`src/rtl/ts_pkg.sv`:
```
// Shared definitions for the transport-stream sync recovery blocks:
// default packet geometry and the aligner state encoding.
package ts_pkg;

  localparam int          TS_PKT_LEN   = 188;
  localparam logic [7:0]  TS_SYNC_BYTE = 8'h47;

  typedef enum logic [1:0] {
    HUNT   = 2'd0,
    VERIFY = 2'd1,
    LOCK   = 2'd2
  } ts_state_e;

endpackage

```
`src/rtl/ts_sync_recovery.sv`:
```
// Per-stream MPEG-2 TS packet aligner: hunts for the sync byte, confirms it at
// packet spacing, then forwards an aligned byte stream with a per-packet sync pulse.
module ts_sync_recovery
  import ts_pkg::*;
#(
  parameter int         PKT_LEN    = TS_PKT_LEN,
  parameter logic [7:0] SYNC_BYTE  = TS_SYNC_BYTE,
  parameter int         LOCK_CNT   = 3,
  parameter int         UNLOCK_CNT = 3
) (
  input  logic       clk,
  input  logic       rst_n,
  input  logic [7:0] byte_in,
  input  logic       valid_in,
  output logic [7:0] byte_out,
  output logic       valid_out,
  output logic       sync_out,
  output logic       locked,
  output logic       sync_loss
);

  localparam int PW = $clog2(PKT_LEN);
  localparam int HW = $clog2(LOCK_CNT + 1);
  localparam int MW = $clog2(UNLOCK_CNT + 1);

  localparam logic [PW-1:0] POS_LAST   = PW'(PKT_LEN - 1);
  localparam logic [HW-1:0] HITS_LOCK  = HW'(LOCK_CNT);
  localparam logic [HW-1:0] HITS_PRE   = HW'(LOCK_CNT - 1);
  localparam logic [MW-1:0] MISS_PRE   = MW'(UNLOCK_CNT - 1);

  ts_state_e     state_reg, state_next;
  logic [PW-1:0] pos_reg, pos_next, pos_inc;
  logic [HW-1:0] hits_reg, hits_next;
  logic [MW-1:0] miss_reg, miss_next;
  logic          fwd, sync_hit, loss;
  logic          at_zero, is_sync;

  assign at_zero = (pos_reg == '0);
  assign is_sync = (byte_in == SYNC_BYTE);
  assign pos_inc = (pos_reg == POS_LAST) ? '0 : pos_reg + PW'(1);

  always_comb begin
    state_next = state_reg;
    pos_next   = pos_reg;
    hits_next  = hits_reg;
    miss_next  = miss_reg;
    fwd        = 1'b0;
    sync_hit   = 1'b0;
    loss       = 1'b0;
    if (valid_in) begin
      unique case (state_reg)
        HUNT: begin
          if (is_sync) begin
            state_next = VERIFY;
            hits_next  = HW'(1);
            pos_next   = PW'(1);
          end
        end
        VERIFY: begin
          pos_next = pos_inc;
          if (at_zero) begin
            if (is_sync) begin
              if (hits_reg >= HITS_PRE) begin
                state_next = LOCK;
                hits_next  = HITS_LOCK;
                miss_next  = '0;
                fwd        = 1'b1;
                sync_hit   = 1'b1;
              end else begin
                hits_next = hits_reg + HW'(1);
              end
            end else begin
              // The failing byte is consumed; hunting resumes with the next byte.
              state_next = HUNT;
              hits_next  = '0;
              pos_next   = '0;
            end
          end
        end
        LOCK: begin
          pos_next = pos_inc;
          fwd      = 1'b1;
          if (at_zero) begin
            if (is_sync) begin
              sync_hit  = 1'b1;
              miss_next = '0;
            end else if (miss_reg >= MISS_PRE) begin
              state_next = HUNT;
              pos_next   = '0;
              hits_next  = '0;
              miss_next  = '0;
              fwd        = 1'b0;
              loss       = 1'b1;
            end else begin
              miss_next = miss_reg + MW'(1);
            end
          end
        end
        default: begin
          state_next = HUNT;
          pos_next   = '0;
          hits_next  = '0;
          miss_next  = '0;
        end
      endcase
    end
  end

  always_ff @(posedge clk or negedge rst_n) begin
    if (!rst_n) begin
      state_reg <= HUNT;
      pos_reg   <= '0;
      hits_reg  <= '0;
      miss_reg  <= '0;
    end else begin
      state_reg <= state_next;
      pos_reg   <= pos_next;
      hits_reg  <= hits_next;
      miss_reg  <= miss_next;
    end
  end

  // byte_out only updates on forwarded bytes so it holds across gaps and drops.
  always_ff @(posedge clk or negedge rst_n) begin
    if (!rst_n) begin
      byte_out  <= 8'h00;
      valid_out <= 1'b0;
      sync_out  <= 1'b0;
      locked    <= 1'b0;
      sync_loss <= 1'b0;
    end else begin
      valid_out <= fwd;
      sync_out  <= sync_hit;
      sync_loss <= loss;
      locked    <= (state_next == LOCK);
      if (fwd) begin
        byte_out <= byte_in;
      end
    end
  end

endmodule

```
`config.mk`:
```
export PLATFORM = asap7
export DESIGN_NAME = ts_sync_recovery
export DESIGN_NICKNAME = d
export VERILOG_FILES = /design/src/rtl/ts_pkg.sv /design/src/rtl/ts_sync_recovery.sv
export SDC_FILE = /design/constraint.sdc
export NUM_CORES = 1
export LEC_CHECK = 0
export ABC_CLOCK_PERIOD_IN_PS = 280
export BUFFER_PORTS_ARGS = -buffer_cell BUFx2_ASAP7_75t_R
export CORE_ASPECT_RATIO = 1.4
export CORE_MARGIN = 0.5
export CORE_UTILIZATION = 57
export CORNER = BC
export DETAILED_ROUTE_END_ITERATION = 8
export GPL_TIMING_DRIVEN = 0
export PLACE_DENSITY = 0.86
export SETUP_SLACK_MARGIN = 15.0
export SLEW_MARGIN = 20
export SYNTH_ARGS = -nofsm -noshare
export SYNTH_HDL_FRONTEND = slang
export SYNTH_SLANG_ARGS = --single-unit
```
`constraint.sdc`:
```
# times in ps, capacitances in fF
create_clock -name clk -period 280 [get_ports clk]
set_input_delay 14 -clock clk [delete_from_list [all_inputs] [get_ports clk]]
set_output_delay 14 -clock clk [all_outputs]
set_load 2 [all_outputs]
```
==> results.yml, run 1 <==
cells_and_area:
  layout_common_cells: "BUFx2, INVx1, DFFASRHQNx1, TIEHIx1, NOR2x1"
  mostFrequentLayoutCell: "BUFx2"
  finalInstanceArea_um2: 27.9
  fill_cells: 186
  nNetsFinal: 236
  drive_above_1_share_pct: 38.8
  regArea_um2: 9.86
  num_antenna_cells: 0
  multi_input_area_um2: 10.1
  area_growth_pct: 25.4
die:
  die_h_um: 8.39
  rows: 27
  start_util_pct: 58.3
  ioPinCount: 23
  core_area_um2: 38.2
  die_w_um: 6.28
  die-area_um2: 52.7
sta:
  hold_viol_final: 0
  fmax_ghz: 4.49
  worst_slew_pin_slew_ps: 81.1
  setup_violations: 0
  slew_headroom_pct: 74.6
  final.min_clock_period_ps: 223
  fin_setup_tns_ps: 0
  finClkSkew_ps: 3.39
  slew_viol_final: 0
  rsz0062_at_grt: "false"
  timing.final.crit_share_pct: 79.5
synth:
  ys_top_cells_by_area: "DFFASRHQNx1, NOR2x1, INVx1"
  synth_top_area_share_pct: 44.3
  synth-simple-area-share_pct: 23.9
  async_reset_ff_share_pct: 100
  synth-xor-area-share_pct: 2.88
  yosys.area_share.adder_pct: 0
  yosys.area.top_type: "DFFASRHQNx1"
  netlist_instances: 158
  ys_seq_area_share_pct: 44.3
  syn_avg_cell_area_um2: 0.141
  synth-seq-cells: 26
  ys.flop_type: "DFFASRHQNx1"
  synth_compound_area_share_pct: 18.8
  synth_comb_area_leader: "simple AND/OR/NAND/NOR gates"
  netlist_area_um2: 22.2
  yosysUniqueCellTypes: 31
  ys_warn_count: 1
pwr:
  swShare_pct: 37.3
  switchingPower_w: 0.000170
  pwr-share-comb_pct: 45.7
  p_leak_nw: 15.4
  p_int_w: 0.000285
  peakVddDrop_uv: 8170
  power_w: 0.000456
  clkPwrFrac_pct: 13.0
  cellPowerDensity_mw_per_mm2: 16300
  p_seq_share_pct: 41.4
clock_tree:
  numClockSinks: 26
  cts_buffer_depth: 2
  numCtsBuffers: 3
  post_cts_resized: 0
  cts_max_level: 1
  cts-root-buf: "BUFx2"
  clock_latency_ps: 37
  clk_pin_slew_ps: 32
  cts_tree: "done"
placed_design:
  gp_congestion: 0.516
  dp_hpwl_um: 285
  post_dp_cell_area_um2: 26.5
  io_buffers: 22
drt:
  avgRoutedWirePerCell_um: 1.40
  drc: 0
  vias: 1616
  wl_m3_um: 216
  routedLengthm2_um: 123
  wl_um: 388
  dr_wl_m4_um: 31
  vias_per_cell: 5.81
  ant_nets: 0
  drtPass1Iterations: 2
  drt-initial-drc-count: 27
global_routing:
  overflow: 0
  grt_pass1_vias: 1578
  grt.total_usage_pct: 9.51
  grt_max_degree: 27
  grt_pass1_wl_um: 650
hold_path:
  hold_path_class: "in -> reg"
outcome:
  outcome: "completed"
setup_path:
  crit_fanout: 10
  startpoint_type: "register"
  worstSetupPathType: "reg -> reg"
  cp-end-kind: "register"
  worstPathRequired_ps: 306
  critPathArrivalTime_ps: 248
flow_run:
  cap_violations: 0
## worst max-delay path: stages (launching register included)
cell         delay [ps]
DFFASRHQNx1          60
AND4x2               35
NAND2x2              15
AO211x2              22
AO22x2               23
BUFx12f              16
BUFx12f              15
NAND2x2               7
OA21x2               16
## logic make-up after synthesis
family,count (synthesis)
simple gates,55
buf+inv,35
xor+xnor,4
flops,26
compound gates,37
other cells,1
## area by class of cell
cell class / count / share of cell area [%]
multi-input cells: 96 / 36.4
tie cells: 26 / 4.08
repair buffers: 37 / 9.67
clock buffers: 3 / 0.784
inverters: 28 / 4.39
flip-flops and latches: 26 / 35.3
well taps: 54 / 5.64
clock inverters: 1 / 0.261
plain buffers: 7 / 3.50
## power by group through the flow
stage / Sequential, W / Combinational, W / Clock [W]
after global routing: 0.000190 / 0.000216 / 0.0000636
after floorplan: 0.000188 / 0.000182 / 0
after detailed placement: 0.000192 / 0.000201 / 0
after CTS: 0.000188 / 0.000205 / 0.0000602
final: 0.000188 / 0.000208 / 0.0000591
after global placement: 0.000191 / 0.000198 / 0
## synth_stat cells, types with 2 or more instances
cell type and number:
BUFx12f 2, INVx1 28, NOR2x1 15, OA21x2 8
NAND2x2 2, OR3x1 2, AND4x2 6, AND4x1 5
DFFASRHQNx1 26, BUFx2 3, AO221x1 2, AND2x2 9
NAND2x1 3, AO21x2 7, AOI21x1 6, XNOR2x2 4
AO21x1 8, AND3x1 9
## routing by layer
metal | up-vias | track usage, % | share of wire [%]
M1 | 634 | - | -
M2 | 858 | 18.9 | 32
M3 | 101 | 21.6 | 56
M4 | 23 | 1.93 | 8.0
M5 | 0 | 3.52 | 4.4
M6 | 0 | 0 | 0
M7 | - | 0 | 0
## worst paths after layout
kind / to / cells past startpoint / start / slack (ps)
max reg2reg: byte_out[1] / 8 / pos_reg[2] / 57
min reg2reg: byte_out[1] / 2 / byte_out[1] / 51
min in group asynchronous: pos_reg[3] / 3 / rst_n / 6
min: byte_out[3] / 3 / byte_in[3] / 2
max: byte_out[1] / 8 / pos_reg[2] / 57
max in group asynchronous: miss_reg[1] / 3 / rst_n / 254
## repair_timing
item	4_1_cts	5_1_grt
endpoints found under the hold margin	34	5
hold buffers	10	5
setup buffers	0	0
## stage by stage
stage               worst slack, ps  util (%)  hold WS, ps  instances
finish                         57.3      73.1         2.35        278
global route                   53.0      73.1        0.181        278
CTS                            58.6      72.1        0.657        273
detailed placement             63.2      69.5         28.5        259
global placement               66.2      69.5         28.6        259
floorplan                      74.4         -        -2.90        183
Note: power is estimated with default switching activity, not from simulation.
==> inputs of run 2 (changes only) <==
--- a/config.mk
+++ b/config.mk
@@ -5,15 +5,16 @@
 export SDC_FILE = /design/constraint.sdc
 export NUM_CORES = 1
 export LEC_CHECK = 0
-export ABC_CLOCK_PERIOD_IN_PS = 280
+export ABC_AREA = 1
+export ABC_CLOCK_PERIOD_IN_PS = 210
 export BUFFER_PORTS_ARGS = -buffer_cell BUFx2_ASAP7_75t_R
 export CORE_ASPECT_RATIO = 1.4
 export CORE_MARGIN = 0.5
-export CORE_UTILIZATION = 57
+export CORE_UTILIZATION = 59
 export CORNER = BC
 export DETAILED_ROUTE_END_ITERATION = 8
 export GPL_TIMING_DRIVEN = 0
-export PLACE_DENSITY = 0.86
+export PLACE_DENSITY = 0.88
 export SETUP_SLACK_MARGIN = 15.0
 export SLEW_MARGIN = 20
 export SYNTH_ARGS = -nofsm -noshare
==> constraint.sdc (replaced) <==
# times in ps, capacitances in fF
create_clock -name clk -period 210 [get_ports clk]
set_input_delay 10.5 -clock clk [delete_from_list [all_inputs] [get_ports clk]]
set_output_delay 10.5 -clock clk [all_outputs]
set_load 2 [all_outputs]
==> run 2 against run 1 <==
Clock power up 24%. Non-clock buffer count up 16. Worst hold slack better by 0.22 ps. Highest routed layer unchanged. Critical path type unchanged. Cell count up 18%.
==> results.yml, run 2 <==
clock_tree:
  clock_latency_ps: 37
  cts-root-buf: "BUFx2"
  cts_max_level: 1
  numCtsBuffers: 3
  cts_tree: "done"
  numClockSinks: 26
  clk_pin_slew_ps: 30
  cts_buffer_depth: 2
die:
  start_util_pct: 60.5
  die-area_um2: 59.2
  die_w_um: 6.65
  core_area_um2: 43.6
  die_h_um: 8.90
  rows: 29
  ioPinCount: 23
outcome:
  outcome: "completed"
global_routing:
  overflow: 0
  grt.total_usage_pct: 10.7
  grt_max_degree: 27
  grt_pass1_vias: 1825
  grt_pass1_wl_um: 791
drt:
  drc: 0
  drt-initial-drc-count: 55
  drtPass1Iterations: 2
  ant_nets: 0
  vias: 1815
  vias_per_cell: 5.53
  wl_um: 466
  avgRoutedWirePerCell_um: 1.42
cells_and_area:
  final_util_pct: 78.8
  fill_cells: 184
  num_antenna_cells: 0
  area_growth_pct: 30.3
  nNetsFinal: 283
  drive_above_1_share_pct: 38.9
  mostFrequentLayoutCell: "BUFx2"
  layout_common_cells: "BUFx2, INVx1, DFFASRHQNx1, TIEHIx1, NOR2x1"
  regArea_um2: 9.86
  multi_input_area_um2: 14.6
setup_path:
  cpMaxStageDelayCell: "DFFASRHQNx1"
  r2r-start: "pos_reg[6]"
  cp-end-kind: "register"
  crit_path_frequent_cell: "NAND2x2"
  crit_fanout: 5
  path_buf_inv: 2
  worstSetupPathType: "reg -> reg"
  crit_start: "pos_reg[6]"
  worstPathRequired_ps: 235
  critPathArrivalTime_ps: 230
  critPathTopFamily: "simple AND/OR/NAND/NOR gates"
  path_cells: "NAND2x2, NOR2x2, NAND2x2, NOR2x2, NAND2x2, OAI21x1, BUFx6f, NAND2x2, BUFx6f, NAND2x2, NAND2x2"
  cpPeakStageDelay_ps: 54
  startpoint_type: "register"
synth:
  synth_top_area_share_pct: 37.4
  synth-seq-cells: 26
  netlist_area_um2: 26.3
  ys_warn_count: 1
  ys_seq_area_share_pct: 37.4
  ys_top_cells_by_area: "DFFASRHQNx1, NAND2x2, NAND3x1"
  ys.flop_type: "DFFASRHQNx1"
  syn_avg_cell_area_um2: 0.142
  yosysMostFrequentCell: "INVx1"
  synthTopCellsByCount: "INVx1, DFFASRHQNx1, NOR2x1"
  yosysUniqueCellTypes: 26
  async_reset_ff_share_pct: 100
  yosys.area.top_type: "DFFASRHQNx1"
  netlist_instances: 186
sta:
  finClkSkew_ps: 4.24
  worst_slew_pin_slew_ps: 86.6
  final.min_clock_period_ps: 206
  hold_viol_final: 0
  fin_setup_tns_ps: 0
  setup_violations: 0
  worst_hold_slack_ps: 2.57
  slew_viol_final: 0
  fmax_ghz: 4.86
  setup_slack_ps: 4.15
  timing.final.crit_share_pct: 98.0
  slew_headroom_pct: 72.9
  rsz0062_at_grt: "true"
pwr:
  peakVddDrop_uv: 10600
  p_leak_nw: 20.0
  power_w: 0.000603
  cellPowerDensity_mw_per_mm2: 17600
placed_design:
  dp_hpwl_um: 305
  pre_cts_ws_ps: -24.3
  gp_congestion: 0.522
  io_buffers: 21
hold_path:
  hold_start: "byte_in[5]"
  hold_path_class: "in -> reg"
flow_run:
  cap_violations: 0
## run 2: changes by cell type after synthesis, sizes merged, moves of 4 or more
cell   change
AND2       -4
AND3       -4
AND4      -10
AO21      -11
AOI21      +4
NAND2     +33
NAND3     +14
NOR2      +12
OA21       -4
OAI21      +7
XOR2       +4
## run 2: cell families (layout without fill, tap and decap cells)
family	count (synthesis)	in the layout	synth area share [%]
compound gates	26	26	11.0
other cells	1	26	0.166
simple gates	93	93	41.0
buf+inv	35	94	7.36
flops	26	26	37.4
xor+xnor	5	5	3.05
## run 2: power by group
part | leakage [nW] | internal (W) | switching [W] | total (W)
sequential | 2.71 | 0.000161 | 0.0000259 | 0.000187
combinational | 17.1 | 0.000148 | 0.000195 | 0.000343
clock | 0.130 | 0.0000197 | 0.0000535 | 0.0000732
total | 20.0 | 0.000328 | 0.000275 | 0.000603
## run 2: path summary, 6_finish.rpt
path                            slack [ps]     endpoint  depth (start not counted)
worst min-delay path                     3  byte_out[5]                          4
min in group asynchronous                4    sync_loss                          3
max in group asynchronous              185   pos_reg[6]                          3
worst max register to register           4  byte_out[0]                         11
worst max-delay path                     4  byte_out[0]                         11
worst min register to register          41  miss_reg[0]                          1
## run 2: stage by stage
stage                     instance area [um^2]  instances
after detailed placement                  30.6        290
after CTS                                 33.9        326
after global placement                    30.6        290
final                                     34.3        328
after floorplan                           27.4        211
after global routing                      34.3        328
## run 2: final cells by class
type | count | share of cell area, %
clock buffers | 3 | 0.637
inverters | 31 | 4.04
well taps | 58 | 4.93
repair buffers | 56 | 14.1
flip-flops and latches | 26 | 28.7
multi-input cells | 124 | 42.6
plain buffers | 4 | 1.66
tie cells | 26 | 3.31
## run 2: timing repair
| action | in CTS | in global routing |
|---|---|---|
| setup buffers | 21 | 2 |
| hold buffers | 11 | 0 |
| setup endpoints to repair | 20 | 21 |
| resized for setup | 3 | 5 |
| pin swaps | 4 | 10 |
| gates cloned | 1 | 0 |
| endpoints found under the hold margin | 34 | 0 |
## run 2: tightest hold or removal path: cells and delay by family
kind / cells / cell delay (ps)
buffers and inverters: 2 / 25
and+or+nand+nor: 2 / 19
## run 2: routing by layer
metal | GRT usage [%] | routed length [um] | part of all wire, % | up-vias
M5 | 3.32 | 14 | 3.0 | 0
M3 | 25.0 | 277 | 59 | 91
M4 | 1.46 | 30 | 6.4 | 19
M2 | 21.4 | 143 | 31 | 990
M1 | - | - | - | 715
M7 | 0 | 0 | 0 | -
M6 | 0 | 0 | 0 | 0
==> inputs of run 3 (changes only) <==
--- a/config.mk
+++ b/config.mk
@@ -8,7 +8,6 @@
 export ABC_AREA = 1
 export ABC_CLOCK_PERIOD_IN_PS = 210
 export BUFFER_PORTS_ARGS = -buffer_cell BUFx2_ASAP7_75t_R
-export CORE_ASPECT_RATIO = 1.4
 export CORE_MARGIN = 0.5
 export CORE_UTILIZATION = 59
 export CORNER = BC
==> run 3 against run 2 <==
Non-clock buffer count up 4. Worst setup slack worse by 0.64 ps. Final area down 0.34%. Critical path depth unchanged. Global-route usage down 0.55 points. Sequential power about the same. Flip-flop and latch count unchanged. Register-to-register slack about the same. Die area down 0.33%.
==> results.yml, run 3 (same netlist as run 2, synthesis figures left out) <==
clock_tree:
  clk_pin_slew_ps: 32
  cts_max_level: 1
  cts-root-buf: "BUFx2"
  numCtsBuffers: 3
  cts_tree: "done"
  clock_latency_ps: 37
  cts_buffer_depth: 2
  numClockSinks: 26
setup_path:
  crit_path_frequent_cell: "NAND2x2"
  path_cells: "NAND2x2, NOR2x2, NAND2x2, NOR2x2, NAND2x2, OAI21x1, BUFx6f, NAND2x2, BUFx6f, NAND2x2, NAND2x2"
  cpPeakStageDelay_ps: 55
  r2r_slack_ps: 4
  path_buf_inv: 2
  cpMaxStageDelayCell: "DFFASRHQNx1"
  crit_fanout: 5
  cp-end-kind: "register"
  critPathArrivalTime_ps: 231
  startpoint_type: "register"
  worstPathRequired_ps: 234
  worstSetupPathType: "reg -> reg"
  critPathTopFamily: "simple AND/OR/NAND/NOR gates"
global_routing:
  grt_pass1_vias: 1703
  grt_max_degree: 27
  grt.total_usage_pct: 10.1
  m3_usage_pct: 21.2
  overflow: 0
  grt.busiest_layer: "M2"
  gr-usage-m4_pct: 1.94
  m2_usage_pct: 23.6
  grt_pass1_wl_um: 754
cells_and_area:
  num_antenna_cells: 0
  fin_cells: 322
  finalInstanceArea_um2: 34.2
  area_growth_pct: 29.9
  layout_common_cells: "BUFx2, INVx1, BUFx3, DFFASRHQNx1, TIEHIx1"
  mostFrequentLayoutCell: "BUFx2"
  final_util_pct: 80.1
  drive_above_1_share_pct: 39.4
  nNetsFinal: 287
drt:
  wl_um: 453
  vias: 1820
  vias_per_cell: 5.65
  routedLengthm2_um: 165
  drt-initial-drc-count: 23
  drtPass1Iterations: 2
  ant_nets: 0
  dr_wl_m4_um: 33
  avgRoutedWirePerCell_um: 1.41
  drc: 0
  wl_m3_um: 241
placed_design:
  gp_congestion: 0.490
  post_dp_cell_area_um2: 30.4
  dp_hpwl_um: 296
  io_buffers: 21
  dp.cells: 280
  pre_cts_ws_ps: -22.0
sta:
  worst_hold_slack_ps: 2.64
  slew_viol_final: 0
  final.min_clock_period_ps: 206
  hold_viol_final: 0
  setup_slack_ps: 3.52
  timing.final.crit_share_pct: 98.3
  rsz0062_at_grt: "true"
  worst_slew_pin_slew_ps: 82.2
  finClkSkew_ps: 3.55
  setup_violations: 0
  slew_headroom_pct: 74.3
  fmax_ghz: 4.84
die:
  rows: 24
  die-area_um2: 59.0
  core_area_um2: 42.7
  ioPinCount: 23
  die_w_um: 7.68
  start_util_pct: 61.7
  die_h_um: 7.68
pwr:
  p_leak_nw: 20.2
  cellPowerDensity_mw_per_mm2: 18600
  peakVddDrop_uv: 5460
flow_run:
  cap_violations: 0
hold_path:
  hold_path_class: "in -> async"
outcome:
  outcome: "completed"
run 3: changes by cell type in the layout (fill, tap and decap cells not counted), sizes merged:
cell / before / now
BUF: 63 / 67
run 3: cell type report:
cell class	instances	area, um^2
Fill cell	198	8.49
Timing Repair Buffer	60	5.03
Tap cell	48	1.40
Clock buffer	3	0.219
Inverter	31	1.37
Buffer	4	0.569
Multi-Input combinational cell	124	14.6
Sequential cell	26	9.86
Tie cell	26	1.14
run 3: repair_timing:
item                                   CTS  global route
gates resized for setup                  2             4
gates cloned                             1             0
hold buffers                            10             0
setup endpoints to repair               20            21
endpoints found under the hold margin   34             0
pin swaps                                8             7
setup buffers                           22             6
run 3: final timing paths:
path,depth (start not counted),startpoint,end
worst max-delay path,11,pos_reg[6],byte_out[0]
worst min-delay path,3,rst_n,byte_out[1]
worst max register to register,11,pos_reg[6],byte_out[0]
worst min register to register,1,miss_reg[0],miss_reg[0]
max in group asynchronous,3,rst_n,pos_reg[4]
min in group clk,4,byte_in[5],byte_out[5]
run 3: where the power goes:
part           switching, W  internal (W)
Combinational      0.000202      0.000172
Clock             0.0000533     0.0000197
Sequential        0.0000274      0.000161
Total              0.000283      0.000353
run 3: per-stage QoR:
step | power (W) | setup TNS [ps]
2_1_floorplan | 0.000430 | -70.1
3_3_place_gp | 0.000458 | -158
3_5_place_dp | 0.000460 | -173
4_1_cts | 0.000604 | 0
5_1_grt | 0.000654 | -22.7
6_report | 0.000635 | 0
run 3: per-layer routing:
layer / vias to the layer above / share of wire, %
M3: 95 / 53
M5: 0 / 2.6
M1: 723 / -
M6: 0 / 0
M4: 18 / 7.3
M7: - / 0
M2: 984 / 36
run 3: worst reg2reg max path: cells and delay by family, from the launching register on:
kind | cells | stage delay (ps)
flip-flops | 1 | 55
buffers and inverters | 2 | 34
AO/OA/AOI/OAI | 1 | 10
AND/OR/NAND/NOR | 8 | 95
